===== src/rtl/vc_arbiter.sv =====
// Round-robin scheduler moving words from four ingress VC FIFOs into one egress FIFO,
// with per-grant burst limiting and egress backpressure. Optional macro: VC_STRICT_PRIO_EN.
module vc_arbiter #(
    parameter int DATA_SIZE = 10,
    parameter int BURST     = 4
) (
    input  logic                   clk,
    input  logic                   reset,
    input  logic [3:0]             in_empty,
    input  logic [4*DATA_SIZE-1:0] in_data,
    input  logic                   out_pause,
    input  logic                   out_full,
    output logic [3:0]             in_pop,
    output logic                   out_push,
    output logic [DATA_SIZE-1:0]   out_data,
    output logic [1:0]             grant,
    output logic                   busy,
    output logic                   arb_error
);

    typedef enum logic [1:0] {IDLE, GRANT, STALL} state_t;

    localparam logic [3:0] BURST_LAST = 4'(BURST - 1);

    state_t     state_q, state_d;
    logic [1:0] grant_q, grant_d;
    logic [3:0] burst_cnt_q, burst_cnt_d;
    logic       pop_dly_q, pop_dly_d;
    logic [1:0] grant_dly_q, grant_dly_d;
    logic       arb_error_q, arb_error_d;

    logic       ok;
    logic       any_req;
    logic       pop_now;
    logic       burst_done;
    logic [1:0] pick;
    logic [1:0] cand;

    logic [DATA_SIZE-1:0] in_word [4];

    for (genvar g = 0; g < 4; g++) begin : g_word
        assign in_word[g] = in_data[g*DATA_SIZE +: DATA_SIZE];
    end

    assign ok      = !out_pause && !out_full;
    assign any_req = ~&in_empty;

    // Walk grant+4 down to grant+1 so the nearest non-empty requester wins;
    // grant+4 wraps to the current holder, which is how a lone requester is regranted.
    always_comb begin
        pick = grant_q;
        cand = grant_q;
        for (int k = 4; k >= 1; k--) begin
            cand = grant_q + 2'(k);
            if (!in_empty[cand]) pick = cand;
        end
`ifdef VC_STRICT_PRIO_EN
        if (!in_empty[0]) pick = 2'd0;
`endif
    end

`ifdef VC_STRICT_PRIO_EN
    assign burst_done = (burst_cnt_q == BURST_LAST) && (grant_q != 2'd0);
`else
    assign burst_done = (burst_cnt_q == BURST_LAST);
`endif

    always_comb begin
        state_d     = state_q;
        grant_d     = grant_q;
        burst_cnt_d = burst_cnt_q;
        pop_now     = 1'b0;
        unique case (state_q)
            IDLE: begin
                if (any_req && ok) begin
                    state_d     = GRANT;
                    grant_d     = pick;
                    burst_cnt_d = '0;
                end
            end
            GRANT: begin
                if (!ok) begin
                    state_d = STALL;
                end else begin
                    pop_now = !in_empty[grant_q];
                    if (pop_now) burst_cnt_d = burst_cnt_q + 4'd1;
                    if (!pop_now || burst_done) begin
                        if (any_req) begin
                            grant_d     = pick;
                            burst_cnt_d = '0;
                        end else begin
                            state_d = IDLE;
                        end
                    end
                end
            end
            STALL: begin
                if (ok) state_d = in_empty[grant_q] ? IDLE : GRANT;
            end
            default: state_d = IDLE;
        endcase
    end

    assign pop_dly_d   = pop_now;
    assign grant_dly_d = grant_q;
    assign arb_error_d = arb_error_q | (out_push & out_full);

    always_ff @(posedge clk) begin
        if (reset) begin
            state_q     <= IDLE;
            grant_q     <= 2'd3;
            burst_cnt_q <= '0;
            pop_dly_q   <= 1'b0;
            grant_dly_q <= 2'd0;
            arb_error_q <= 1'b0;
        end else begin
            state_q     <= state_d;
            grant_q     <= grant_d;
            burst_cnt_q <= burst_cnt_d;
            pop_dly_q   <= pop_dly_d;
            grant_dly_q <= grant_dly_d;
            arb_error_q <= arb_error_d;
        end
    end

    // Ingress data arrives one cycle after its pop, so the push is aligned to the delayed grant.
    assign in_pop    = (pop_now && !reset) ? (4'b0001 << grant_q) : 4'b0000;
    assign out_push  = pop_dly_q && !reset;
    assign out_data  = out_push ? in_word[grant_dly_q] : '0;
    assign grant     = grant_q;
    assign busy      = (state_q == GRANT) || (state_q == STALL);
    assign arb_error = arb_error_q;

endmodule


===== config.mk =====
export PLATFORM = ihp-sg13g2
export DESIGN_NAME = vc_arbiter
export DESIGN_NICKNAME = d
export VERILOG_FILES = /design/src/rtl/vc_arbiter.sv
export SDC_FILE = /design/constraint.sdc
export NUM_CORES = 1
export LEC_CHECK = 0
export BUFFER_PORTS_ARGS = -buffer_cell sg13g2_buf_2
export CAP_MARGIN = 20
export CORE_AREA = 18 18 81 84
export DETAILED_ROUTE_END_ITERATION = 10
export DIE_AREA = 0 0 99 102
export GPL_TIMING_DRIVEN = 0
export PLACE_DENSITY = 0.83
export REMOVE_ABC_BUFFERS = 1
export SLEW_MARGIN = 0
export SYNTH_ARGS = -nofsm -noshare
export SYNTH_HDL_FRONTEND = slang
export SYNTH_SLANG_ARGS = --single-unit

===== constraint.sdc =====
create_clock -name clk -period 2.46 [get_ports clk]
set_clock_uncertainty 0.05 [all_clocks]
set_input_delay 0.738 -clock clk [delete_from_list [all_inputs] [get_ports clk]]
set_output_delay 0.738 -clock clk [all_outputs]
set_load 0.005 [all_outputs]

* Word-level counts from Yosys, hierarchy flattened *
Cells that the tools add are included.
W data, S select, Z words.

word-level totals
  memory bits (writable) = 0
  latch bits = 0
  register bits after elaboration = 12
  memories kept = 0
  input bits = 48
  memory bits (read-only) = 0

operators by class
  reductions and logical operators = 17
  order comparisons = 5
  divide/modulo/power cells = 0
  bitwise logic cells = 3
  eq/ne operators = 10
  multiplexer cells = 36
  shifts and indexed selects = 1
  multiply operators = 0
  add/subtract/negate cells = 4

operator list
  cell                   count
  $mux W10               3
  $mux W2                12
  $mux W4                6
  $bmux W10 S2           1
  $lt A2 B3 Y1 const B   4
  $ne A2 B2 Y1 const B   5
  $bmux W1 S2            4
  $pmux W4 S2            1
  $reduce_and A4 Y1      2
  $mux W1                7
  $ne A3 B3 Y1 const B   2
  $pmux W2 S3            1
  $logic_not A1 Y1       5
  $reduce_and A5 Y1      1
  $add A2 B2 Y2 const B  2
  $add A4 B1 Y4 const B  1
  $eq A4 B2 Y1 const B   1
  $logic_and A1 B1 Y1    4
  $pmux W2 S2            1
  $shl A1 B2 Y4 const A  1
  $ge A3 B3 Y1 const B   1
  $not A2 Y3             1
  $reduce_and A3 Y1      1
  $add A2 B1 Y2 const B  1
  7 further kinds        8

* Logic depth before layout (Yosys ltp) *
Gate-level depths: netlist of run 1.

  depth after elaboration = 10
  mapped depth = 6

* Worst setup path before layout of run 1 *
No wires, ideal clock.

  path kind = input to output
  from = in in_empty[3]
  to = out in_pop[0]
  setup slack = 0.358 ns
  required time = 1.672 ns
  data arrival time = 1.314 ns
  cell stages on the path = 5
  buffers on the path = 0
  cells stage by stage = mux4_1 > nor2b_2 > nor2b_2 > inv_1 > nor3_1

on the way
  cells in the longest elaborated chain, start to end = 7

RTL lines
  element                        RTL line  text
  from (decl)                    9         input logic [3:0] in_empty,
  $bmux W1 S2                    85        pop_now = !in_empty[grant_q];
  $mux W1 (implied by the code)  85
  $logic_not A1 Y1               85
  $mux W1                        82        if (!ok) begin
  $mux W1                        73        unique case (state_q)
  $logic_and A1 B1 Y1            127       assign in_pop = (pop_now && !reset) ? (4'b0001 << grant_q) : 4'b0000;
  $mux W4                        127
  to (decl)                      13        output logic [3:0] in_pop,

No other way between the ends. The select of a mux whose other input is x is not followed.

* Final worst setup path of run 1 *
  from = in in_empty[3]
  to = out in_pop[2]

Same word-level chain as after synthesis.

==> summary by stage, run 1 <==
Detailed routing
Detailed routing inserted a total of roughly 1,100 vias. The DRC violation count after routing is 0. The total routed wirelength is ~4.9 mm.

The detail route stage leaves a number of antenna-violating nets equal to 0. The violation count after the first detailed-routing iteration is between 70 and 80. The routed length per placed instance is 25.43 um. The via density per instance is between 5 and 6. The first TritonRoute pass finished after 4 iterations.

STA
The time the worst path needs with I/O delays and setup is 2.337 ns. The final setup violation count is 0. The worst pin sits at a relative slew slack of 0.8463. The transition time of the tightest slew-check pin is between 0.3 and 0.4 ns.

The setup total negative slack is 0 ns. The count of final hold-check violations was 0. The post-route clock period utilization is 0.9501.

The max-fanout violation count is 0. Setup repair after global routing left no endpoint under its margin. The number of slew-limit violations in the final report is 0. Timing would allow up to 427.8 MHz.

Place
Detailed placement finished with a half-perimeter wire length of 4.222 mm. Buffers placed on the I/O ports in this run total 66. The placer's final routability congestion estimate is around 0.57.

Layout
Leaving out fill and tap cells, the most frequent cells in the layout are sg13g2_buf_2, sg13g2_mux4_1, sg13g2_and2_1, sg13g2_dfrbpq_1, sg13g2_tiehi. The post-layout net count is 241. The area growth from synthesis to layout is 39.19%. In the final layout, the share of cells above drive strength 1 is 0.3822. The library cell used most frequently in the layout, excluding fill and tap cells, is sg13g2_buf_2. The final design utilization is 0.6380. The antenna cell count is 0.

Yosys
The compound-gate portion of the synthesized area came to 0.05923. The simple-gate area share of the yosys netlist is 0.2695. The average instance in the mapped netlist occupies 17.02 um2. In the synthesized netlist the dominant register cell turns out to be sg13g2_dfrbpq_1. The total of flip-flops plus latches after synthesis is 12. The netlist uses 27 different library cells. Yosys attributes the largest share of cell area to sg13g2_dfrbpq_1, sg13g2_mux4_1, sg13g2_and2_1.

Of the total synthesized cell area, the portion taken by XOR and XNOR cells is 0.02369. The portion of synthesized area spent on multiplexers is 0.2784. The mapped netlist covers 1838 um2. For this run, the number of Yosys warnings is 1. The share of the synthesized area in the top cell type is 0.3198. The share of the Yosys chip area taken by registers is 0.3198. Of all cell types, the one taking the most synthesized area is sg13g2_dfrbpq_1. After synthesis, the largest family of logic cells by area is multiplexers.

The cell count after synthesis is 108.

Die
Measured along the x axis, the die boundary spans 99 um. The floorplan step set the die height to just over 100 um. The standard-cell row count is 17. The number of I/O pins is 67. The die covers 10,100 um2. The core area is 4010 um2.

The number of tapcells is 0. The starting utilization of the core area is 0.4584.

Worst setup path
The critical path is of the primary input to output pin type. The type of element launching the critical path is a primary input. At the worst endpoint, the required time is 1.67 ns. Walking the worst path, the cells encountered are buf_2 -> mux4_1 -> nor2b_2 -> nor2b_2 -> inv_1 -> nor3_1 -> buf_2.

The kind of cell with the highest combined delay along the critical path is simple AND/OR/NAND/NOR gates. The worst-path cell with the longest stage delay is sg13g2_mux4_1. The longest individual stage delay on the worst path is 0.24 ns. The largest driver fanout on the critical path is 7. The worst setup path is captured at an output pin. The arrival time at the worst endpoint is between 1.5 and 2 ns. Together, buffers and inverters on the worst path number 3.

Clocking
For the worst-skew pair, the clock arrives at the later sink with an insertion delay of approximately 0.17 ns. The clock buffer count from CTS is 3. TritonCTS built the clock tree. The total clock sinks is 12. No sink is reached through more buffers than the 2 on the longest clock path. The depth of the CTS H-tree is 1. CTS placed an instance of sg13g2_buf_2 at the clock tree root. Clock-pin slew was measured on the worst setup and hold paths at 0.06 ns.

The total of hold buffers inserted after clock tree synthesis is 0.

Run
The total of max-cap violations is 0.

Global routing
The number of antenna violations at the first check in global routing is 0. The total track usage is 0.06571. The wire length of the first global-routing pass is 7.401 mm. The number of global-route vias before repair came to 1,128. The maximum number of pins on one net before global-route repair is 9. The overflow left after global routing is 0.

Run status
The flow ran to the end, and the final reports show no timing, DRC or antenna violations.

Pwr
The power density of the placed cells is 174.7 nW/um2. The worst voltage drop across the vdd grid is 1302 uV. The leakage component of the power is ~110 nW.

Min path
The class of the most critical hold timing path is flop to flop.
## final cells by class
type                            count  area [um2]
Sequential cell                    12       587.9
Fill cell                         204        1452
Inverter                            7       38.10
Timing Repair Buffer               74       658.6
Multi-Input combinational cell     83        1159
Clock buffer                        3       27.22
Tie cell                           12       87.09
## cells in the mapped netlist, types with 2 or more instances
cell type	n
sg13g2_mux2_1	3
sg13g2_nor2_1	9
sg13g2_nor2b_1	3
sg13g2_nand4_1	7
sg13g2_inv_1	7
sg13g2_xor2_1	2
sg13g2_a21oi_1	4
sg13g2_nand2_1	8
sg13g2_o21ai_1	5
sg13g2_nor3_1	5
sg13g2_nor2b_2	2
sg13g2_dfrbpq_1	12
sg13g2_and2_1	12
sg13g2_mux4_1	12
sg13g2_buf_1	3
sg13g2_nor4_1	2
sg13g2_and3_1	2
## path summary, 6_finish.rpt
| path | start | to | slack, ns | cells after the start |
|---|---|---|---|---|
| worst max-delay path | in_empty[3] | in_pop[2] | 0.12 | 7 |
| worst min-delay path | arb_error$_SDFF_PP0_ | arb_error$_SDFF_PP0_ | 0.24 | 2 |
| worst max register to register | grant[0]$_SDFFE_PP1P_ | burst_cnt_q[3]$_SDFFE_PP0P_ | 0.94 | 8 |
| worst min register to register | arb_error$_SDFF_PP0_ | arb_error$_SDFF_PP0_ | 0.24 | 2 |
## power breakdown
part	switching, mW	internal (mW)
clock	0.0375	0.0244
combinational	0.0444	0.0685
sequential	0.00487	0.267
## sequential cells by signal, summed over array words and instances, names as in the netlist
signal / cells
grant: 2
arb_error: 1
pop_dly_q: 1
state_q: 2
grant_dly_q: 2
burst_cnt_q: 4
## per-stage QoR
stage | area, um2 | power, mW | instances | hold slack (ns) | setup slack (ns)
4_1_cts | 2542 | 0.4483 | 189 | 0.2460 | 0.04809
3_3_place_gp | 2471 | 0.3812 | 180 | 0.2213 | 0.1111
6_report | 2558 | 0.4470 | 191 | 0.2418 | 0.1226
3_5_place_dp | 2515 | 0.3882 | 186 | 0.2268 | 0.05229
5_1_grt | 2558 | 0.4669 | 191 | 0.2620 | 0.04796
2_1_floorplan | 1872 | 0.3438 | 114 | 0.2181 | 0.3574
## kinds of logic (layout without fill, tap and decap cells)
group,count (synthesis),after routing
flip-flops,12,12
XOR/XNOR,3,3
other,1,12
AO/OA/AOI/OAI,11,11
multiplexers,15,15
buffers and inverters,12,84
AND/OR/NAND/NOR,54,54
## worst register-to-register path, delay by kind of cell, from the launching register on
family / cells / stage delay (ns)
AND/OR/NAND/NOR: 3 / 0.35
multiplexers: 1 / 0.28
AO/OA/AOI/OAI: 1 / 0.10
flip-flops: 1 / 0.18
buffers and inverters: 3 / 0.43
## what timing repair did
| action | 4_1_cts | 5_1_grt |
|---|---|---|
| gates resized for setup | 0 | 1 |
| endpoints found under the setup margin | 0 | 4 |
| endpoints found under the hold margin | 0 | 0 |
| setup buffers | 0 | 2 |
## per-layer routing
layer	routed length [um]	GRT usage
Metal5	0	0
Metal2	2720	0.1735
Metal4	49	0
Metal3	2086	0.09699
Note: power is estimated with default switching activity, not from simulation.
==> inputs of run 2 (changes only) <==
CELL_PAD_IN_SITES_DETAIL_PLACEMENT = 0   (was not set)
CELL_PAD_IN_SITES_GLOBAL_PLACEMENT = 1   (was not set)
CORE_AREA = not set   (was 18 18 81 84)
CORE_UTILIZATION = 38   (was not set)
CTS_BUF_LIST = sg13g2_buf_2 sg13g2_buf_4 sg13g2_buf_8   (was not set)
DIE_AREA = not set   (was 0 0 99 102)
PLACE_DENSITY = not set   (was 0.83)
PLACE_DENSITY_LB_ADDON = 0.1   (was not set)
==> summary by stage, run 2 (synthesis gave the netlist of run 1 again) <==
Layout
The top cell types in the final layout, fill and taps aside, are sg13g2_buf_2, sg13g2_mux4_1, sg13g2_and2_1, sg13g2_dfrbpq_1, sg13g2_tiehi. 0 antenna diodes ended up in the layout. The sequential cells in the finished layout cover a total of between 500 and 600 um2. The area growth from synthesis to layout is 39.49%. The final design utilization is 0.5451. The most common cell after layout, fill and taps aside is sg13g2_buf_2.

The layout cell share with drive strength beyond 1 is 0.3750. The post-layout net count is 242. The register with the most flip-flops in the final layout is burst_cnt_q. The register with the most flip-flops in the layout has 4 of them. Summing all multi-input logic gate instances after layout gives about 1200 um2. The number of inserted filler cells in the final layout is 283.

Clocking
Buffers inserted to repair hold after CTS numbered 0. The tree is rooted in a sg13g2_buf_2. The clock buffer count from CTS is 3. The number of gates resized after CTS was 0. The clock tree from TritonCTS is done.

The total clock sinks is 12. In this run the number of H-tree levels came out at 1. The number of buffers on the longest clock path is 2. The clock reaches the later pin of the worst-skew pair after 0.17 ns.

Clock-pin slew was measured on the worst setup and hold paths at 0.06 ns.

Die
The core area is approximately 4700 um2. The floorplan has 18 rows. The height of the die is 104.5 um. The number of tapcells is 0. The floorplan die area is 10,930 um2. For this configuration, the core starts out at a cell density of 0.3908.

The die boundary width is ~100 um. The number of I/O pins is 67.

Pwr
The worst-case IR drop observed on VDD is 1166 uV. The post-layout total power is about 450 uW. The power density of the placed cells is approximately 180 nW/um2. For this design the static power due to leakage is roughly 140 nW.

Global routing
The number of antenna violations at the first check in global routing is 0. The first global-routing pass estimated 7.423 mm of wire. The overflow left after global routing is 0. The total track usage is 0.06188. The number of global-route vias before repair came to 1,104.

Entering global routing, the biggest net connects 9 pins.

Min path
The min-delay analysis places its worst path in the category flop to flop. The worst hold path passes through 2 cells.

Detailed routing
The routed length per placed instance is 26.17 um. The remaining antenna violation count after routing is 0. For this run, design rule violations remaining after detail routing come to 0. The violation count after the first detailed-routing iteration is 27. For this run, the detailed router's first-pass iteration total came to 4. Detailed routing inserted a total of 1,045 vias. The total routed wirelength is about 5.0 mm. The via density per instance is 5.443.

STA
Setup violations remaining at the end of the flow were counted as 0. Final hold analysis gives a worst-case slack of 0.2545 ns. The transition time of the tightest slew-check pin is approximately 0.37 ns.

Measured against its own limit, the worst slew margin works out to 0.8520. The time the worst path needs with I/O delays and setup is 2.362 ns. Setup repair after global routing left no endpoint under its margin. Summed over all failing endpoints, the final setup total negative slack is 0 ns. The maximum frequency from static timing analysis is 423.4 MHz.

The number of slew-limit violations in the final report is 0. The post-route clock period utilization is 0.9601. The count of final hold-check violations is 0.

Across all setup checks in the final design, the least slack found is 0.09804 ns. The max-fanout violation count is 0.

Place
At the placement stage, the worst setup path has a slack of a little over 0.05 ns. The placer's final routability congestion estimate is 0.4910. The detailed placement HPWL is 4.318 mm. The count of buffers added on input and output ports is 66.

Run status
The flow ran to the end, and the final reports show no timing, DRC or antenna violations.

Worst setup path
The critical path is of the primary input to output pin type. The arrival time at the worst endpoint is 1.57 ns. Among all stages on the critical path, the largest delay is contributed by sg13g2_mux4_1. The type of element launching the critical path is a primary input. The signal on the critical path passes through buf_2 -> mux4_1 -> nor2b_2 -> nor2b_2 -> inv_1 -> nor3_1 -> buf_2. The largest driver fanout on the critical path is 7. The longest individual stage delay on the worst path is 0.25 ns. The number of cells traversed by the worst register-to-register path is 7.

At the worst endpoint, the required time is approximately 1.7 ns. The endpoint type of the worst setup path is an output pin.

Run
Max-cap violations in this run came to 0.
==> run 2: cell count changes in the layout (fill, tap and decap cells not counted), sizes merged <==
cell / delta
buf: +1
==> run 2: path summary, 6_finish.rpt <==
kind	start	to	slack, ns
worst max-delay path	in_empty[3]	in_pop[0]	0.1
worst min register to register	arb_error$_SDFF_PP0_	arb_error$_SDFF_PP0_	0.25
worst max register to register	grant[0]$_SDFFE_PP1P_	burst_cnt_q[3]$_SDFFE_PP0P_	1.04
worst min-delay path	arb_error$_SDFF_PP0_	arb_error$_SDFF_PP0_	0.25
==> run 2: cell type report <==
| type | count | area share |
|---|---|---|
| tie cells | 12 | 0.03397 |
| multi-input cells | 83 | 0.4522 |
| inverters | 7 | 0.01486 |
| repair buffers | 75 | 0.2590 |
| clock buffers | 3 | 0.01062 |
| flip-flops and latches | 12 | 0.2293 |
==> run 2: power by group <==
group | internal, mW | switching [mW]
registers | 0.267 | 0.00586
logic | 0.0685 | 0.0448
clock network | 0.0244 | 0.0380
total | 0.360 | 0.0887
==> run 2: critical path, delay by kind of cell <==
family	cells	cell delay [ns]
AND/OR/NAND/NOR	3	0.33
buffers and inverters	3	0.25
multiplexers	1	0.25
==> run 2: repair_timing <==
action                                  4_1_cts  5_1_grt
endpoints found under the setup margin        0        2
setup buffers                                 0        3
hold endpoints to repair                      0        0
==> run 2: through the flow <==
step / instance area (um2) / std cells
4_1_cts: 2542 / 189
3_5_place_dp: 2515 / 186
5_1_grt: 2564 / 192
2_1_floorplan: 1872 / 114
3_3_place_gp: 2471 / 180
6_report: 2564 / 192
==> run 2: per-layer routing <==
metal,wire length [um],GRT usage,up-vias
Metal1,-,-,570
Metal2,2865,0.1588,465
Metal3,2116,0.09661,10
Metal4,42,0,0
Metal5,0,0,-
